<file path="config.mk">
export PLATFORM = ihp-sg13g2
export DESIGN_NAME = serial_add_ctrl
export DESIGN_NICKNAME = d
export VERILOG_FILES = /design/src/rtl/serial_add_ctrl.sv
export SDC_FILE = /design/constraint.sdc
export NUM_CORES = 1
export LEC_CHECK = 0
export BUFFER_PORTS_ARGS = -buffer_cell sg13g2_buf_4
export CAP_MARGIN = 20
export CORE_MARGIN = 17
export CORE_UTILIZATION = 56
export CTS_CLUSTER_DIAMETER = 100
export DETAILED_ROUTE_END_ITERATION = 8
export PLACE_DENSITY = 0.92
export SLEW_MARGIN = 20
export SYNTH_ARGS = -nofsm -noshare
export SYNTH_HDL_FRONTEND = slang
export SYNTH_SLANG_ARGS = --single-unit
</file>
<file path="constraint.sdc">
create_clock -name clk -period 1.65 [get_ports clk]
set_input_delay 0.165 -clock clk [delete_from_list [all_inputs] [get_ports clk]]
set_output_delay 0.165 -clock clk [all_outputs]
set_load 0.02 [all_outputs]
</file>
<file path="src/rtl/serial_add_ctrl.sv">
// serial_add_ctrl: nibble-serial multi-precision add/subtract sequencer.
// Latches two W-bit operands (W = 4*NIBBLES) on start and pushes them one
// nibble per clock, LSB first, through a single 4-bit adder slice. A carry
// register chains the nibbles. The result, carry and signed overflow are
// reported together with a one-cycle done pulse.
//
// Ports:
//   clk        system clock, rising edge
//   rst_n      synchronous active-low reset
//   start      operation request, honoured in IDLE or DONE only
//   sub        0 = a+b, 1 = a-b (latched with the operands)
//   a, b       W-bit operands
//   busy       high while nibbles are being processed
//   done       one-cycle pulse; result/carry_out/overflow valid from here on
//   result     W-bit sum/difference, held until the next accept
//   carry_out  carry out of the MSB nibble (subtract: 1 = no borrow)
//   overflow   two's-complement overflow of the full-width operation

// addition: 4-bit adder slice.
// Ports: a, b, carry_in -> y, carry_out, overflow (carry into bit 3 ^ carry out).
module addition (
  input  logic [3:0] a,
  input  logic [3:0] b,
  input  logic       carry_in,
  output logic [3:0] y,
  output logic       carry_out,
  output logic       overflow
);
  logic [4:0] sum;

  assign sum       = {1'b0, a} + {1'b0, b} + {4'b0000, carry_in};
  assign y         = sum[3:0];
  assign carry_out = sum[4];
  // The carry into bit 3 is recovered from that bit's sum: a3 ^ b3 ^ y3.
  assign overflow  = (a[3] ^ b[3] ^ sum[3]) ^ sum[4];
endmodule

// state | meaning
// IDLE  | waiting for start
// RUN   | processing nibble idx (0..NIBBLES-1)
// DONE  | one cycle, result valid, done asserted
module serial_add_ctrl #(
  parameter int NIBBLES = 4
) (
  input  logic                   clk,
  input  logic                   rst_n,
  input  logic                   start,
  input  logic                   sub,
  input  logic [4*NIBBLES-1:0]   a,
  input  logic [4*NIBBLES-1:0]   b,
  output logic                   busy,
  output logic                   done,
  output logic [4*NIBBLES-1:0]   result,
  output logic                   carry_out,
  output logic                   overflow
);
  localparam int IDX_W = (NIBBLES > 1) ? $clog2(NIBBLES) : 1;

  typedef enum logic [1:0] {IDLE, RUN, DONE} state_t;

  state_t                   state, state_nxt;
  logic [IDX_W-1:0]         idx;
  logic [NIBBLES-1:0][3:0]  a_q, b_q, res_q;
  logic                     sub_q, carry_q;
  logic                     accept, last;
  logic [3:0]               slice_b, slice_y;
  logic                     slice_co, slice_ov;

  assign accept  = start && (state == IDLE || state == DONE);
  assign last    = (idx == IDX_W'(NIBBLES - 1));
  // Subtraction as a + ~b + 1: the +1 enters through the carry register on accept.
  assign slice_b = sub_q ? ~b_q[idx] : b_q[idx];

  addition u_slice (
    .a         (a_q[idx]),
    .b         (slice_b),
    .carry_in  (carry_q),
    .y         (slice_y),
    .carry_out (slice_co),
    .overflow  (slice_ov)
  );

  always_ff @(posedge clk) begin
    if (!rst_n) state <= IDLE;
    else        state <= state_nxt;
  end

  always_comb begin
    state_nxt = state;
    case (state)
      IDLE:    if (start) state_nxt = RUN;
      RUN:     if (last)  state_nxt = DONE;
      DONE:    state_nxt = start ? RUN : IDLE;
      default: state_nxt = IDLE;
    endcase
  end

  always_ff @(posedge clk) begin
    if (!rst_n) begin
      idx       <= '0;
      carry_q   <= 1'b0;
      sub_q     <= 1'b0;
      a_q       <= '0;
      b_q       <= '0;
      res_q     <= '0;
      carry_out <= 1'b0;
      overflow  <= 1'b0;
    end else if (accept) begin
      a_q       <= a;
      b_q       <= b;
      sub_q     <= sub;
      idx       <= '0;
      carry_q   <= sub;
      res_q     <= '0;
      carry_out <= 1'b0;
      overflow  <= 1'b0;
    end else if (state == RUN) begin
      res_q[idx] <= slice_y;
      carry_q    <= slice_co;
      idx        <= last ? '0 : idx + 1'b1;
      if (last) begin
        carry_out <= slice_co;
        overflow  <= slice_ov;
      end
    end
  end

  assign busy   = (state == RUN);
  assign done   = (state == DONE);
  assign result = res_q;
endmodule
</file>
After elaboration in Yosys (flattened, before gate mapping)
Index checks and enable logic that the tools add are counted.
{"block": "totals", "rom_bits": 0, "word_cells": 56, "reg_bits": 56, "mem_count": 0, "latch_bits": 0, "ramBits": 0}
{"block": "op_classes", "n_lt_le_gt_ge": 2, "n_addsub": 3, "div_mod_pow": 0, "eq_ne": 5, "n_mul": 0, "n_reduce_logical": 8, "shift": 0, "n_bitwise": 5, "muxes": 15}
{"op": "4-bit binary-select mux with 2-bit select", "n": 2}
{"op": "16-bit bitwise mux", "n": 1}
{"op": "4-bit 2-to-1 mux", "n": 4}
{"op": "4-bit demux with 2-bit select", "n": 1}
{"op": "2-bit 2-to-1 mux", "n": 3}
{"op": "2-bit case mux with 3 select lines", "n": 1}
{"op": "4-bit by 4-bit adder with 5-bit output", "n": 1}
{"op": "5-bit by 1-bit adder with 5-bit output", "n": 1}
{"op": "2-bit equality test (second input constant)", "n": 2}
{"op": "4-bit inverter", "n": 1}
{"op": "2-bit AND reduction", "n": 2}
{"op": "2-bit by 3-bit < comparator with 1-bit output (second input constant)", "n": 1}
{"op": "1-bit 2-to-1 mux", "n": 3}
{"op": "1-bit XOR", "n": 3}
{"op": "2-bit by 1-bit adder with 2-bit output (second input constant)", "n": 1}
{"op": "2-bit by 1-bit equality test with 1-bit output (second input constant)", "n": 1}
{"op": "2-bit by 1-bit >= comparator with 1-bit output (second input constant)", "n": 1}
{"op": "1-bit logical AND", "n": 2}
{"op": "2-bit logical NOT", "n": 1}
{"op": "2-bit by 1-bit != test with 1-bit output (second input constant)", "n": 1}
{"op": "2-bit != test (second input constant)", "n": 1}
{"op": "2-bit nonzero test", "n": 1}
{"op": "2-bit OR reduction", "n": 1}
{"op": "1-bit logical OR", "n": 1}
{"op": "1-bit inverter", "n": 1}

Logic depth before layout (Yosys ltp)
Gate-level depths: netlist of run 1.
{"block": "logic_depth", "ltp_word": 8, "mapped_depth": 9, "mapped_depth_nobuf": 7}

Hierarchy
From an unflattened synthesis of run 1, not the netlist that was laid out.
{"block": "unflattened", "cells_unflattened": 296, "hier_area_um2": 5232.7}
{"mod": "serial_add_ctrl", "seq_area_each_um2": 2743.4, "cells_each": 269, "instances": 1, "area_each_um2": 4929.7}
{"mod": "addition", "seq_area_each_um2": 0.0, "cells_each": 27, "instances": 1, "area_each_um2": 303.0}

Worst setup path before layout of run 1
OpenSTA, ideal clock, no wires.
{"block": "synth_timing", "path_kind": "register to register", "startpoint": "reg idx[1]", "endpoint": "reg res_q, in the netlist result[10]", "setup_slack_ns": 0.237, "n_path_buf": 1, "stages_incl_launch_ff": 9, "arrival_time_ns": 1.287, "cell_sequence": "dfrbpq_1 > buf_16 > mux4_1 > nor2b_2 > o21ai_1 > a22oi_1 > nor2_2 > xnor2_1 > o21ai_1"}
{"block": "synth_between", "elab_chain_cells": 7, "word_cells_on_any_way": 14}
{"element": "start, declared", "line": "62", "rtl": "logic [IDX_W-1:0] idx;"}
{"element": "start signal, assigned", "line": "120", "rtl": "idx <= last ? '0 : idx + 1'b1;"}
{"element": "4-bit binary-select mux with 2-bit select", "line": "72", "rtl": "assign slice_b = sub_q ? ~b_q[idx] : b_q[idx];"}
{"element": "4-bit 2-to-1 mux (implied by the code)", "line": "72"}
{"element": "4-bit inverter", "line": "72"}
{"element": "4-bit 2-to-1 mux", "line": "72"}
{"element": "4-bit by 4-bit adder with 5-bit output", "line": "31", "rtl": "assign sum = {1'b0, a} + {1'b0, b} + {4'b0000, carry_in};"}
{"element": "5-bit by 1-bit adder with 5-bit output", "line": "31"}
{"element": "16-bit bitwise mux (*)", "line": "118", "rtl": "res_q[idx] <= slice_y;"}
{"element": "end signal, assigned by index", "line": "118"}
{"element": "end, declared", "line": "63", "rtl": "logic [NIBBLES-1:0][3:0] a_q, b_q, res_q;"}
Every way passes the cells marked *; elsewhere a longest branch is shown, timed or not. The select of a mux whose other input is x is not followed.
A chain may end at the register's enable or synchronous reset.

Worst setup path in the final report of run 1
{"block": "layout_timing", "startpoint": "reg idx[0]", "endpoint": "reg res_q, in the netlist result[6]"}
Same word-level chain as after synthesis.

==> reports/metrics.yaml, run 1 <==
status: "completed"
holdPathStages: 3
synth_area_um2: 5490
synthFlopType: "dfrbpq_1"
worstPathMaxFanout: 5
vias: 2405
yosys-top-cells-count: "dfrbpq_1, and2_1, mux2_1"
max_slew.worst_pin.slew_ps: 413
combPwrFrac: 0.140
seq_area_frac_synth: 0.500
overflow: 0
grt_max_degree: 9
ant_nets: 0
drt_iter0_markers: 173
pwr-share-clk: 0.168
clkLatencyLatePin_ps: 240
holdWs_ps: 115
setup_viol: 0
vias_per_cell: 5.70
yosysTopAreaCell: "dfrbpq_1"
grt_pass1_vias: 2510
fin_area_um2: 6860
dieWidth_um: 133
power_frac_seq: 0.691
switchingPower_uw: 484
use_metal3: 0.118
top_usage_layer: "Metal2"
finalCritPeriodShare: 0.937
root_buffer: "buf_4"
slew_headroom: 0.835
drt-pass1-iter-count: 4
port_buffers: 55
end_kind: "flip-flop"
drive_above_1_share: 0.171
min_period_ps: 1550
maxCapViolations: 0
coreArea_um2: 9300
fmax_mhz: 647
dpl_worst_slack_ps: 55.3
grt_use_metal4: 0.00745
die_y_um: 133
worstSetupStartpointType: "flip-flop"
worst_slack_ps: 104
hold_viol_final: 0
routed_wirelength_um: 10300
fin_nets: 460
clock-sinks: 56
vdd_drop_max_v: 0.00634
num_antenna_cells: 0
hold_class: "input port to flip-flop"
drv_fanout: 0
rr_worst_depth: 9
clock_path_buffers: 2
power_density_nw_per_um2: 408
clock_skew_ps: 6.94
crit_required_ps: 1750
rsz0062_at_grt: "false"
path_clk_slew_ps: 50
synth.area.top_cells: "dfrbpq_1, mux2_1, and2_1, mux4_1, nor2_1"
nWellTaps: 0
grtUsagemetal2: 0.214
p_sw_frac: 0.173
synth_cells: 292
wl_per_cell_um: 24.4
drc: 0
numCtsBuffers: 9
area_delta_synth_final_pct: 25.1
fin_tns_setup_ps: 0
start_util: 0.590
dpl.hpwl_um: 8350
yosysWarningCount: 1
cts_tree: "done"
htreeDepth: 3
grt_pass1_wl_um: 16100
core.rowCount: 25
worstSetupPathType: "flip-flop to flip-flop"
syn_area_per_cell_um2: 18.8
io_pins: 56
synth-seq-cells: 56
arrival_ps: 1640
place_area_um2: 6700
finalMaxSlewViolations: 0
synthMostInstantiatedCell: "dfrbpq_1"
grt_usage: 0.0818
antenna_found_initial: 0
die-area_um2: 17700
internal-power_uw: 2310
synth_top_area_share: 0.500
p_leak_uw: 0.196
synth_cell_type_count: 29
place_congestion: 0.513
## final timing paths
kind / start / end / slack (ps)
worst max-delay path: idx[0]$_SDFFE_PP0P_ / result[6]$_SDFFE_PP0P_ / 100
worst min-delay path: rst_n / state[1]$_SDFFE_PN0P_ / 120
worst max register to register: idx[0]$_SDFFE_PP0P_ / result[6]$_SDFFE_PP0P_ / 100
worst min register to register: result[10]$_SDFFE_PP0P_ / result[10]$_SDFFE_PP0P_ / 300
## routing by layer
layer / share of wire / wire [µm]
Metal2: 0.53 / 5490
Metal5: 0.00068 / 7
Metal3: 0.41 / 4180
Metal4: 0.059 / 608
## through the flow
step                 util  total power (µW)  std cells
floorplan               -              2220        347
global placement    0.720              2320        410
detailed placement  0.720              2340        410
CTS                 0.734              2790        419
global route        0.738              2890        422
finish              0.738              2800        422
## state kept, by name (all words and copies together), names as in the netlist
register,count
b_q,16
sub_q,1
idx,2
overflow,1
a_q,16
carry_out,1
carry_q,1
result,16
state,2
## placed cells by master (no fill, tap or decap), types with 2 or more instances in the layout
cell      count
a21oi_1      13
a221oi_1      4
and2_1       43
buf_1        27
buf_4        64
dfrbpq_1     54
dfrbpq_2      2
inv_1         8
mux2_1       37
mux4_1        8
nand2_1      14
nand2b_1      2
nand3_1      15
nand3b_1      3
nor2_1       22
nor2_2        2
nor2b_1       3
nor3_1        8
o21ai_1      15
or2_1         3
or3_1         3
tiehi        56
xnor2_1       7
xor2_1        2
## cell families (layout without fill, tap and decap cells)
family          count (synthesis)  in the layout  synth area share
flops                          56             56             0.500
other cells                     1             56           0.00132
simple gates                  122            122             0.195
buf+inv                        26            101            0.0430
mux                            45             45             0.178
compound gates                 33             33            0.0589
xor+xnor                        9              9            0.0238
## layout make-up
| type | count | area (µm²) |
|---|---|---|
| multi-input combinational | 209 | 2510 |
| sequential | 56 | 2750 |
| timing repair buffer | 84 | 1030 |
| clock buffer | 9 | 131 |
| fill | 412 | 2440 |
| tie | 56 | 406 |
| inverter | 8 | 43.5 |
## critical path: stages, from the launching register on
cell and delay (ps):
dfrbpq_2 220, buf_1 130, mux4_1 310, nand3b_1 70, nand4_1 140, nor2_1 100, nor2_2 90, xnor2_1 120
buf_2 110, o21ai_1 110
## power by group through the flow
stage          clock (µW)  combinational, µW  sequential [µW]
3_3_place_gp            0                364             1960
6_report              471                393             1930
2_1_floorplan           0                266             1950
4_1_cts               480                379             1930
5_1_grt               525                429             1940
3_5_place_dp            0                378             1960
## what timing repair did
| item | in CTS | in global routing |
|---|---|---|
| setup buffers | 0 | 3 |
| setup endpoints to repair | 0 | 8 |
| hold buffers | 0 | 0 |
| resized for setup | 0 | 4 |
Power figures use the tool's default switching activity.
==> inputs of run 2 (changes only) <==
- CORE_UTILIZATION: 56 -> 61
- PLACE_DENSITY: 0.92 -> 0.95
- clock period: 1.65 -> 1.97 ns (I/O delays scaled with it)
==> run 2 against run 1 <==
Count of clock-buffer cells in the layout is the same. Power is 17% lower. Register-to-register slack improved by 130 ps. Non-clock buffer count fell by 8.
==> reports/metrics.yaml, run 2 (same netlist as run 1, synthesis figures left out) <==
rr_worst_depth: 7
grt_pass1_vias: 2451
routed_wirelength_um: 9640
drv_fanout: 0
overflow: 0
die-area_um2: 16600
status: "completed"
setup_viol: 0
io_pins: 56
cts_tree: "done"
crit_buf_inv: 0
p_leak_uw: 0.160
finalCritPeriodShare: 0.880
cts.repair.resized: 0
hold_viol_final: 0
clock-sinks: 56
vias: 2315
critPathTopFamily: "multiplexers"
die_y_um: 129
cts_hold_buffers: 0
hold_class: "input port to flip-flop"
final_cell_mix: "buf_4, dfrbpq_1, tiehi"
holdPathStages: 3
finalMaxSlewViolations: 0
grt_max_degree: 9
nWellTaps: 0
drc: 0
fin_tns_setup_ps: 0
rsz0062_at_grt: "false"
worstPathMaxFanout: 8
path_depth: 7
port_buffers: 55
area_delta_synth_final_pct: 23.5
layout_commonest_cell: "buf_4"
power_density_nw_per_um2: 344
arrival_ps: 1850
cpPeakStageDelay_ps: 370
max_slew.worst_pin.slew_ps: 411
drt-pass1-iter-count: 4
n_fill_cell: 334
grt_pass1_wl_um: 15500
fin_nets: 452
start_util: 0.640
cts_setup_buffers: 0
fin_area_um2: 6780
clkLatencyLatePin_ps: 240
end_kind: "flip-flop"
antenna_found_initial: 0
vias_per_cell: 5.59
timing.critical_path.mode_cell: "o21ai_1"
worstSetupStartpointType: "flip-flop"
core.rowCount: 24
path_clk_slew_ps: 50
slew_headroom: 0.836
coreArea_um2: 8580
grt_usage: 0.0854
cpMaxStageDelayCell: "mux4_1"
place_area_um2: 6650
fmax_mhz: 577
maxCapViolations: 0
dpl.hpwl_um: 7920
clock_path_buffers: 2
drt_iter0_markers: 181
drive_above_1_share: 0.162
min_period_ps: 1730
crit_required_ps: 2090
htreeDepth: 3
ant_nets: 0
worstPathCellList: "mux4_1 > and2_1 > o21ai_1 > a22oi_1 > nor2_2 > xnor2_1 > o21ai_1"
wl_per_cell_um: 23.3
root_buffer: "buf_4"
numCtsBuffers: 9
worstSetupPathType: "flip-flop to flip-flop"
clock_skew_ps: 6.56
dieWidth_um: 129
place_congestion: 0.499
num_antenna_cells: 0
vdd_drop_max_v: 0.00534
[run 2: final timing paths]
path | start | endpoint | slack, ps
max reg2reg | idx[0]$_SDFFE_PP0P_ | result[6]$_SDFFE_PP0P_ | 240
max | idx[0]$_SDFFE_PP0P_ | result[6]$_SDFFE_PP0P_ | 240
min reg2reg | result[10]$_SDFFE_PP0P_ | result[10]$_SDFFE_PP0P_ | 300
min | b[12] | b_q[12]$_SDFFE_PN0P_ | 220
[run 2: worst reg2reg max path: stages (launching register included)]
cell and delay [ps]:
dfrbpq_1 350, mux4_1 370, and2_1 120, o21ai_1 110, a22oi_1 150, nor2_2 180, xnor2_1 220, o21ai_1 110
[run 2: layout make-up]
| type | count | area [µm²] | area share |
|---|---|---|---|
| flip-flops and latches | 56 | 2740 | 0.405 |
| tie cells | 56 | 406 | 0.0600 |
| inverters | 8 | 43.5 | 0.00643 |
| repair buffers | 76 | 953 | 0.141 |
| multi-input cells | 209 | 2500 | 0.369 |
| clock buffers | 9 | 131 | 0.0193 |
[run 2: metal layers]
metal	wire length, µm	vias to the layer above	share of wire	GRT usage
Metal2	5490	1003	0.57	0.234
Metal4	328	4	0.034	0.00201
Metal3	3810	62	0.39	0.120
Metal1	-	1246	-	-
Metal5	11	-	0.0011	0
[run 2: report_power, final]
part	switching [µW]	internal (µW)	total [µW]
logic	148	166	313
clock network	229	169	398
registers	24.0	1600	1620
[run 2: metrics by stage]
| step | setup slack, ps | hold slack, ps | total power [µW] | cells | utilization |
|---|---|---|---|---|---|
| floorplan | 557 | 328 | 1860 | 347 | - |
| global placement | 367 | 281 | 1940 | 405 | 0.775 |
| detailed placement | 260 | 287 | 1950 | 405 | 0.775 |
| CTS | 253 | 204 | 2340 | 414 | 0.790 |
| global route | 140 | 184 | 2410 | 414 | 0.790 |
| finish | 237 | 215 | 2330 | 414 | 0.790 |
==> inputs of run 3 (changes only) <==
- CELL_PAD_IN_SITES_DETAIL_PLACEMENT: not set -> 1
- CELL_PAD_IN_SITES_GLOBAL_PLACEMENT: not set -> 1
- CORE_UTILIZATION: 61 -> 49
==> run 3 against run 2 <==
Clock power rose by 2%. Clock skew up 1.7 ps. Fmax down 2.8%. Non-clock buffer count is 1 higher. Largest cell class unchanged. Power rose by 0.63%. Count of clock-buffer cells in the layout did not move. Flip-flop and latch count unchanged. Design area hardly changed. Critical path depth stayed put. Register-to-register slack worse by 50 ps. Global-route usage decreased by 0.75 points. Sequential power about the same.
==> reports/metrics.yaml, run 3 (same netlist as run 1, synthesis figures left out) <==
power_frac_seq: 0.691
drc: 0
wl_per_cell_um: 25.6
antenna_found_initial: 0
grt_usage: 0.0779
combPwrFrac: 0.136
internal-power_uw: 1930
drv_fanout: 0
dieWidth_um: 140
drt-pass1-iter-count: 4
p_sw_frac: 0.177
io_pins: 56
nWellTaps: 0
hold_viol_final: 0
die_y_um: 140
switchingPower_uw: 416
core.rowCount: 27
path_depth: 7
p_leak_uw: 0.240
min_period_ps: 1780
fin_tns_setup_ps: 0
fin_nets: 453
path_clk_slew_ps: 50
ant_nets: 0
numCtsBuffers: 9
grt_pass1_wl_um: 17100
routed_wirelength_um: 10600
cts.repair.resized: 0
end_kind: "flip-flop"
worstSetupStartpointType: "flip-flop"
crit_buf_inv: 0
drt_iter0_markers: 106
cpMaxStageDelayCell: "mux4_1"
clock_skew_ps: 8.22
crit_required_ps: 2090
n_fill_cell: 704
vias_per_cell: 5.68
layout_commonest_cell: "buf_4"
die-area_um2: 19500
pwr-share-clk: 0.173
place_area_um2: 6650
coreArea_um2: 10700
finalCritPeriodShare: 0.905
worstSetupPathType: "flip-flop to flip-flop"
cts_setup_buffers: 0
cpPeakStageDelay_ps: 380
rsz0062_at_grt: "false"
maxCapViolations: 0
area_delta_synth_final_pct: 23.6
critPathTopFamily: "multiplexers"
setup_viol: 0
vdd_drop_max_v: 0.00565
cts_hold_buffers: 0
fin_area_um2: 6780
hold_class: "input port to flip-flop"
finalMaxSlewViolations: 0
clkLatencyLatePin_ps: 240
worstPathCellList: "mux4_1 > and2_1 > o21ai_1 > a22oi_1 > nor2_2 > xnor2_1 > o21ai_1"
fmax_mhz: 561
dpl.hpwl_um: 8730
max_slew.worst_pin.slew_ps: 453
rr_worst_depth: 7
timing.critical_path.mode_cell: "o21ai_1"
vias: 2357
cts_tree: "done"
place_congestion: 0.492
grt_pass1_vias: 2520
status: "completed"
start_util: 0.511
grt_max_degree: 9
holdPathStages: 4
num_antenna_cells: 0
overflow: 0
power_density_nw_per_um2: 346
port_buffers: 55
clock-sinks: 56
clock_path_buffers: 2
root_buffer: "buf_4"
final_cell_mix: "buf_4, dfrbpq_1, tiehi"
drive_above_1_share: 0.159
htreeDepth: 3
worstPathMaxFanout: 8
slew_headroom: 0.819
arrival_ps: 1900
run 3: cell count changes in the layout (fill, tap and decap cells not counted), sizes merged:
cell	delta
buf	+1
run 3: metal layers:
| metal | global-route usage | vias up | routed length (µm) |
|---|---|---|---|
| Metal4 | 0 | 0 | 259 |
| Metal5 | 0 | - | 0 |
| Metal2 | 0.213 | 1061 | 6000 |
| Metal3 | 0.111 | 48 | 4390 |
| Metal1 | - | 1248 | - |
run 3: layout make-up:
class,count,area [µm²],share of cell area
Sequential cell,56,2740,0.404
Tie cell,56,406,0.0599
Timing Repair Buffer,77,958,0.141
Multi-Input combinational cell,209,2500,0.369
Inverter,8,43.5,0.00642
Clock buffer,9,131,0.0193
run 3: path summary, 6_finish.rpt:
check,from,to,slack [ps]
worst max-delay path,idx[0]$_SDFFE_PP0P_,result[6]$_SDFFE_PP0P_,190
worst min-delay path,rst_n,carry_out$_SDFFE_PP0P_,200
worst max register to register,idx[0]$_SDFFE_PP0P_,result[6]$_SDFFE_PP0P_,190
worst min register to register,result[10]$_SDFFE_PP0P_,result[10]$_SDFFE_PP0P_,300
run 3: per-stage QoR:
stage | setup WS (ps) | instances | total power [µW] | hold WS [ps] | util
after floorplan | 557 | 347 | 1860 | 328 | -
after global placement | 320 | 406 | 1940 | 280 | 0.620
after detailed placement | 207 | 406 | 1960 | 285 | 0.620
after CTS | 189 | 415 | 2360 | 197 | 0.632
after global routing | 62.9 | 415 | 2430 | 184 | 0.632
final | 187 | 415 | 2350 | 201 | 0.632
run 3: tightest hold or removal path, stage by stage:
cell,delay (ps)
buf_4,60
and2_1,80
o21ai_1,40
nor2b_1,30
run 3: power groups by stage:
stage          Combinational, µW  Sequential [µW]  Clock, µW
2_1_floorplan                223             1630          0
3_3_place_gp                 302             1640          0
3_5_place_dp                 316             1640          0
4_1_cts                      318             1620        416
5_1_grt                      349             1620        462
6_report                     320             1620        406
